File: config.mk
export PLATFORM = ihp-sg13g2
export DESIGN_NAME = dual_update
export DESIGN_NICKNAME = d
export VERILOG_FILES = /design/src/rtl/dual_update.sv
export SDC_FILE = /design/constraint.sdc
export NUM_CORES = 1
export LEC_CHECK = 0
export BUFFER_PORTS_ARGS = -buffer_cell sg13g2_buf_2
export CAP_MARGIN = 10
export CORE_MARGIN = 24
export CORE_UTILIZATION = 46
export DETAILED_ROUTE_END_ITERATION = 7
export GPL_TIMING_DRIVEN = 0
export PLACE_DENSITY_LB_ADDON = 0.08
export SLEW_MARGIN = 10
export SYNTH_ARGS = -nofsm -noshare
export SYNTH_HDL_FRONTEND = slang
export SYNTH_SLANG_ARGS = --single-unit
File: constraint.sdc
create_clock -name clk -period 7.4 [get_ports clk]
set_input_delay 1.11 -clock clk [delete_from_list [all_inputs] [get_ports clk]]
set_output_delay 1.11 -clock clk [all_outputs]
set_load 0.01 [all_outputs]
File: src/rtl/dual_update.sv
// ADMM dual-variable update: y <= sat(y + u - z), g <= sat(g + x - v), one element per READ_LATENCY+2 cycles.
// Defining DUAL_UPDATE_RESID_EN adds primal/dual residual maxima tracking for the convergence check.
module dual_update #(
    parameter int STATE_DIM    = 12,
    parameter int INPUT_DIM    = 4,
    parameter int HORIZON      = 30,
    parameter int DATA_WIDTH   = 32,
    parameter int ADDR_WIDTH   = 9,
    parameter int READ_LATENCY = 2
) (
    input  logic                         clk,
    input  logic                         rst,
    input  logic                         start,
    input  logic [31:0]                  active_horizon,
    output logic [ADDR_WIDTH-1:0]        u_rdaddress,
    output logic [ADDR_WIDTH-1:0]        z_rdaddress,
    output logic [ADDR_WIDTH-1:0]        z_prev_rdaddress,
    output logic [ADDR_WIDTH-1:0]        y_rdaddress,
    input  logic signed [DATA_WIDTH-1:0] u_data_out,
    input  logic signed [DATA_WIDTH-1:0] z_data_out,
    input  logic signed [DATA_WIDTH-1:0] z_prev_data_out,
    input  logic signed [DATA_WIDTH-1:0] y_data_out,
    output logic [ADDR_WIDTH-1:0]        x_rdaddress,
    output logic [ADDR_WIDTH-1:0]        v_rdaddress,
    output logic [ADDR_WIDTH-1:0]        g_rdaddress,
    input  logic signed [DATA_WIDTH-1:0] x_data_out,
    input  logic signed [DATA_WIDTH-1:0] v_data_out,
    input  logic signed [DATA_WIDTH-1:0] g_data_out,
    output logic [ADDR_WIDTH-1:0]        y_wraddress,
    output logic signed [DATA_WIDTH-1:0] y_data_in,
    output logic                         y_wren,
    output logic [ADDR_WIDTH-1:0]        g_wraddress,
    output logic signed [DATA_WIDTH-1:0] g_data_in,
    output logic                         g_wren,
    output logic                         busy,
    output logic                         done,
    output logic                         err,
    output logic signed [DATA_WIDTH-1:0] prim_resid,
    output logic signed [DATA_WIDTH-1:0] dual_resid
);
    localparam int E     = READ_LATENCY + 2;
    localparam int PH_W  = $clog2(E);
    localparam int CNT_W = (ADDR_WIDTH > 16) ? ADDR_WIDTH : 16;
    localparam int WW    = DATA_WIDTH + 2;
    localparam logic signed [WW-1:0] SAT_HI = {3'b000, {(DATA_WIDTH-1){1'b1}}};
    localparam logic signed [WW-1:0] SAT_LO = {3'b111, {(DATA_WIDTH-1){1'b0}}};

    typedef enum logic [1:0] {IDLE, UPD_Y, UPD_G, DONE} state_t;
    state_t state, state_nx;

    logic [PH_W-1:0]       phase;
    logic [CNT_W-1:0]      idx, y_last, g_last, h_in;
    logic                  h_bad, h_one, last_elem, launch;
    logic                  y_vld_p0, g_vld_p0, y_vld_p1, g_vld_p1;
    logic [ADDR_WIDTH-1:0] in_addr, st_addr, y_addr_p1, g_addr_p1;
    logic signed [DATA_WIDTH-1:0] y_res_p1, g_res_p1;

    function automatic logic signed [WW-1:0] ext(input logic signed [DATA_WIDTH-1:0] a);
        return {{2{a[DATA_WIDTH-1]}}, a};
    endfunction

    function automatic logic signed [DATA_WIDTH-1:0] sat(input logic signed [WW-1:0] v);
        if (v > SAT_HI)
            return {1'b0, {(DATA_WIDTH-1){1'b1}}};
        else if (v < SAT_LO)
            return {1'b1, {(DATA_WIDTH-1){1'b0}}};
        else
            return v[DATA_WIDTH-1:0];
    endfunction

    assign h_in      = active_horizon[CNT_W-1:0];
    assign h_bad     = (active_horizon == 32'd0) || (active_horizon > 32'(HORIZON));
    assign h_one     = (active_horizon == 32'd1);
    assign launch    = (state == IDLE) && start;
    assign last_elem = (phase == PH_W'(E-1)) && (idx == ((state == UPD_Y) ? y_last : g_last));
    assign y_vld_p0  = (state == UPD_Y) && (phase == PH_W'(READ_LATENCY));
    assign g_vld_p0  = (state == UPD_G) && (phase == PH_W'(READ_LATENCY));

    always_ff @(posedge clk) begin
        if (rst)
            state <= IDLE;
        else
            state <= state_nx;
    end

    always_comb begin
        state_nx = state;
        case (state)
            IDLE:    if (start) state_nx = h_bad ? DONE : (h_one ? UPD_G : UPD_Y);
            UPD_Y:   if (last_elem) state_nx = UPD_G;
            UPD_G:   if (last_elem) state_nx = DONE;
            DONE:    if (!start) state_nx = IDLE;
            default: state_nx = IDLE;
        endcase
    end

    always_comb begin
        busy    = (state == UPD_Y) || (state == UPD_G);
        done    = (state == DONE);
        in_addr = (state == UPD_Y) ? idx[ADDR_WIDTH-1:0] : '0;
        st_addr = (state == UPD_G) ? idx[ADDR_WIDTH-1:0] : '0;
    end

    // Element sequencer: phase walks 0..E-1, idx is the linear element index k*DIM + i
    always_ff @(posedge clk) begin
        if (rst || !((state == UPD_Y) || (state == UPD_G))) begin
            phase <= '0;
            idx   <= '0;
        end else if (phase == PH_W'(E-1)) begin
            phase <= '0;
            idx   <= last_elem ? '0 : idx + CNT_W'(1);
        end else begin
            phase <= phase + PH_W'(1);
        end
    end

    always_ff @(posedge clk) begin
        if (launch) begin
            y_last <= CNT_W'(INPUT_DIM) * (h_in - CNT_W'(1)) - CNT_W'(1);
            g_last <= CNT_W'(STATE_DIM) * h_in - CNT_W'(1);
        end
    end

    // Capture stage p0 -> write stage p1
    always_ff @(posedge clk) begin
        if (rst) begin
            y_vld_p1  <= 1'b0;
            g_vld_p1  <= 1'b0;
            y_addr_p1 <= '0;
            g_addr_p1 <= '0;
            y_res_p1  <= '0;
            g_res_p1  <= '0;
            err       <= 1'b0;
        end else begin
            y_vld_p1 <= y_vld_p0;
            g_vld_p1 <= g_vld_p0;
            if (y_vld_p0) begin
                y_addr_p1 <= idx[ADDR_WIDTH-1:0];
                y_res_p1  <= sat(ext(y_data_out) + ext(u_data_out) - ext(z_data_out));
            end
            if (g_vld_p0) begin
                g_addr_p1 <= idx[ADDR_WIDTH-1:0];
                g_res_p1  <= sat(ext(g_data_out) + ext(x_data_out) - ext(v_data_out));
            end
            if (launch)
                err <= h_bad;
        end
    end

    assign u_rdaddress = in_addr;
    assign z_rdaddress = in_addr;
    assign y_rdaddress = in_addr;
    assign x_rdaddress = st_addr;
    assign v_rdaddress = st_addr;
    assign g_rdaddress = st_addr;
    assign y_wraddress = y_addr_p1;
    assign y_data_in   = y_res_p1;
    assign y_wren      = y_vld_p1;
    assign g_wraddress = g_addr_p1;
    assign g_data_in   = g_res_p1;
    assign g_wren      = g_vld_p1;

`ifdef DUAL_UPDATE_RESID_EN
    logic signed [DATA_WIDTH-1:0] prim_r, dual_r, d_uz, d_zz, d_xv;

    function automatic logic signed [DATA_WIDTH-1:0] abs_diff(input logic signed [DATA_WIDTH-1:0] a,
                                                              input logic signed [DATA_WIDTH-1:0] b);
        logic signed [WW-1:0] d;
        d = ext(a) - ext(b);
        if (d < 0)
            d = -d;
        return sat(d);
    endfunction

    assign d_uz = abs_diff(u_data_out, z_data_out);
    assign d_zz = abs_diff(z_data_out, z_prev_data_out);
    assign d_xv = abs_diff(x_data_out, v_data_out);

    // Residual maxima update alongside the capture stage and hold once the run ends
    always_ff @(posedge clk) begin
        if (rst || launch) begin
            prim_r <= '0;
            dual_r <= '0;
        end else begin
            if (y_vld_p0) begin
                if (d_uz > prim_r) prim_r <= d_uz;
                if (d_zz > dual_r) dual_r <= d_zz;
            end
            if (g_vld_p0 && (d_xv > prim_r))
                prim_r <= d_xv;
        end
    end

    assign z_prev_rdaddress = in_addr;
    assign prim_resid       = prim_r;
    assign dual_resid       = dual_r;
`else
    logic unused_zp;
    assign unused_zp        = ^z_prev_data_out;
    assign z_prev_rdaddress = '0;
    assign prim_resid       = '0;
    assign dual_resid       = '0;
`endif
endmodule

==> impl_metrics.csv <==
group,metric,value,unit
critical_path,worstSetupStartpointType,"input port",
grt,gr-total-overflow,0,
pwr,p_sw_share,28.29,%
synthesis,netlist_area,29310,um^2
timing,period_minus_slack,3.885,ns
worst_hold_path,hp-start,"g_last[2]",
placement,portBuffers,270,
critical_path,path_buf_inv,4,
status,violations,"fanout limit",
clocking,cts_setup_buffers,0,
pwr,pwr-share-comb,31.6,%
final_layout,num_antenna_cells,0,
clocking,hold_buffers,0,
synthesis,netlist_instances,2524,
synthesis,synthFlopType,"dfrbpq_1",
floorplanning,die_w,300.4,um
critical_path,cp.required,7.64,ns
synthesis,yosysWarnings,1,
floorplanning,tapCellCount,0,
detailed_routing,vias_per_cell,5.639,
placement,hpwl,65970,um
critical_path,worst-endpoint-arrival,4.12,ns
clocking,cts_tree,"built",
critical_path,reg2reg_from,"state[1]",
critical_path,cpMaxStageDelayCell,"nor4_2",
pwr,clock_power_share,32.3,%
timing,max_freq,257.4,MHz
timing,drv_slew,0,
detailed_routing,ant_nets,0,
final_layout,fill_cells,3821,
grt,grt_pass1_vias,17783,
floorplanning,io_pins,473,
floorplanning,core-area,62870,um^2
final_layout,final_common_cell,"buf_1",
pwr,p_int,2.049,mW
critical_path,crit_chain,"buf_2, xnor2_1, xnor2_1, xor2_1, nor2_1, and2_1, buf_8, and3_1, and4_1, a22oi_1, a221oi_1, a221oi_1, and2_1, nor4_2, buf_8, buf_1, nand3_1, a21oi_2",
grt,grt_usage,10.90,%
pwr,cellPowerDensity,80.90,nW/um^2
timing,finalClockSkew,0.008729,ns
critical_path,end_kind,"flop",
final_layout,final_nets,3389,
detailed_routing,vias,17661,
critical_path,worstSetupPathType,"input port to flop",
synthesis,synthTopCellsByArea,"dfrbpq_1, xnor2_1, o21ai_1",
grt,grt_max_degree,17,
floorplanning,initial_utilization,46.63,%
detailed_routing,wl,77320,um
grt,grt_pass1_wl,116800,um
pwr,p_seq_share,36.1,%
pwr,totalPowerFinal,2.860,mW
timing,worst_slew_pin_slew,0.4622,ns
critical_path,cp_slowest_stage_delay,0.41,ns
detailed_routing,wl_per_cell,24.69,um
job,cap_violations,0,
critical_path,path_max_fanout,8,
clocking,root_buffer,"buf_8",
final_layout,areaGrowthSynthToFinish,20.62,%
final_layout,mostFrequentLayoutCells,"buf_1, nand2_1, buf_2, o21ai_1, a21oi_1",
final_layout,drive_above_1_share,12.48,%
detailed_routing,initialDrtViolationCount,955,
clocking,cts.clk_slew.worst_paths,0.02,ns
clocking,cts_sinks,132,
clocking,max-clock-path-buffers,3,
worst_hold_path,hold_path.class,"flop to flop",
floorplanning,die_h,300.4,um
clocking,htreeDepth,5,
timing,slew_headroom,81.57,%
timing,hold_viol,0,
floorplanning,fp-row-count,66,
synthesis,yosys.area.top_type,"dfrbpq_1",
synthesis,netlist.area_leader.share,22.06,%
placement,routabilityCongestion,0.6254,
synthesis,synth_seq_area_share,22.06,%
critical_path,cp-startpoint,"x_data_out[18]",
synthesis,ys_types,39,
timing,worst_slack,3.515,ns
timing,drv_fanout,1,
critical_path,crit_family,"simple AND/OR/NAND/NOR gates",
status,status,"finished, violations left",
clocking,cts_resized,0,
final_layout,post-route-util,56.24,%
detailed_routing,drc,0,
timing,tns,0,ns
placement,dp_slack,3.070,ns
floorplanning,dieArea,90260,um^2
clocking,clock_latency,0.37,ns
pwr,p_sw,809.2,uW
timing,rsz0062_at_grt,"false",
timing,setup_violations,0,
synthesis,ys_ff_latch,132,
timing,hold_slack,0.2807,ns
pwr,ir_worst_vdd,2358,uV
pwr,p_leak,1874,nW
detailed_routing,first_pass_iters,5,
timing,fin_crit_sh,52.50,%
grt,antenna_found_initial,0,
synthesis,avgSynthCellArea,11.61,um^2
clocking,cts_made_buffers,49,
worst min-delay path, stage by stage (launching register included):
cell and delay [ns]:
dfrbpq_1 0.17, nand2_1 0.04, o21ai_1 0.04
area by class of cell:
class | count | area, um^2 | area share [%]
multi-input cells | 1905 | 18950 | 53.58
clock inverters | 4 | 21.77 | 0.06158
repair buffers | 352 | 3045 | 8.611
inverters | 91 | 495.3 | 1.401
flip-flops and latches | 132 | 6467 | 18.29
plain buffers | 394 | 3391 | 9.591
clock buffers | 49 | 1504 | 4.254
tie cells | 205 | 1488 | 4.208
power by group through the flow:
stage,logic (mW),clock network (mW),registers [mW]
after floorplan,0.688,0,1.04
after global placement,0.858,0,1.04
after detailed placement,0.892,0,1.04
after CTS,0.897,0.935,1.03
after global routing,1.01,0.974,1.04
final,0.905,0.923,1.03
registers in the layout, summed over array words and instances (netlist names), 2 cells and up:
name,flops
idx,16
g_wraddress,9
y_last,13
g_data_in,32
phase,2
state,2
g_last,14
y_data_in,32
y_wraddress,9
synth_stat cells, types with 42 or more instances:
cell and count:
xnor2_1 203, buf_1 333, xor2_1 62, dfrbpq_1 132, nand2b_1 62, a22oi_1 49, inv_1 91, a21oi_1 225
or2_1 46, a221oi_1 44, nor3_1 42, a21o_1 51, o21ai_1 295, nor2_1 204, nand3_1 61, and2_1 79
nand2_1 300
final timing paths:
check / slack, ns / cells past startpoint / end
worst max-delay path: 3.52 / 18 / g_data_in[23]
worst min-delay path: 0.28 / 2 / g_last[2]
worst max register to register: 4.74 / 16 / idx[8]
worst min register to register: 0.28 / 2 / g_last[2]
cell families after synthesis:
logic type      synth area share (%)
other cells                  0.04952
mux                            1.492
xor+xnor                       13.12
compound gates                 22.59
simple gates                   27.42
buf+inv                        13.26
flops                          22.06
stage by stage:
stage	instances	instance area, um^2
floorplan	2727	30790
global placement	2997	33240
detailed placement	3079	33830
CTS	3132	35360
global route	3132	35360
finish	3132	35360
metal layers:
metal | up-vias | wire (um) | global-route usage (%) | part of all wire, %
Metal1 | 9394 | - | - | -
Metal2 | 7856 | 39730 | 26.32 | 51
Metal3 | 409 | 34580 | 17.69 | 45
Metal4 | 2 | 2978 | 0.4577 | 3.9
Metal5 | - | 29 | 0 | 0.038
No activity file was read; power rests on OpenSTA's default activity.
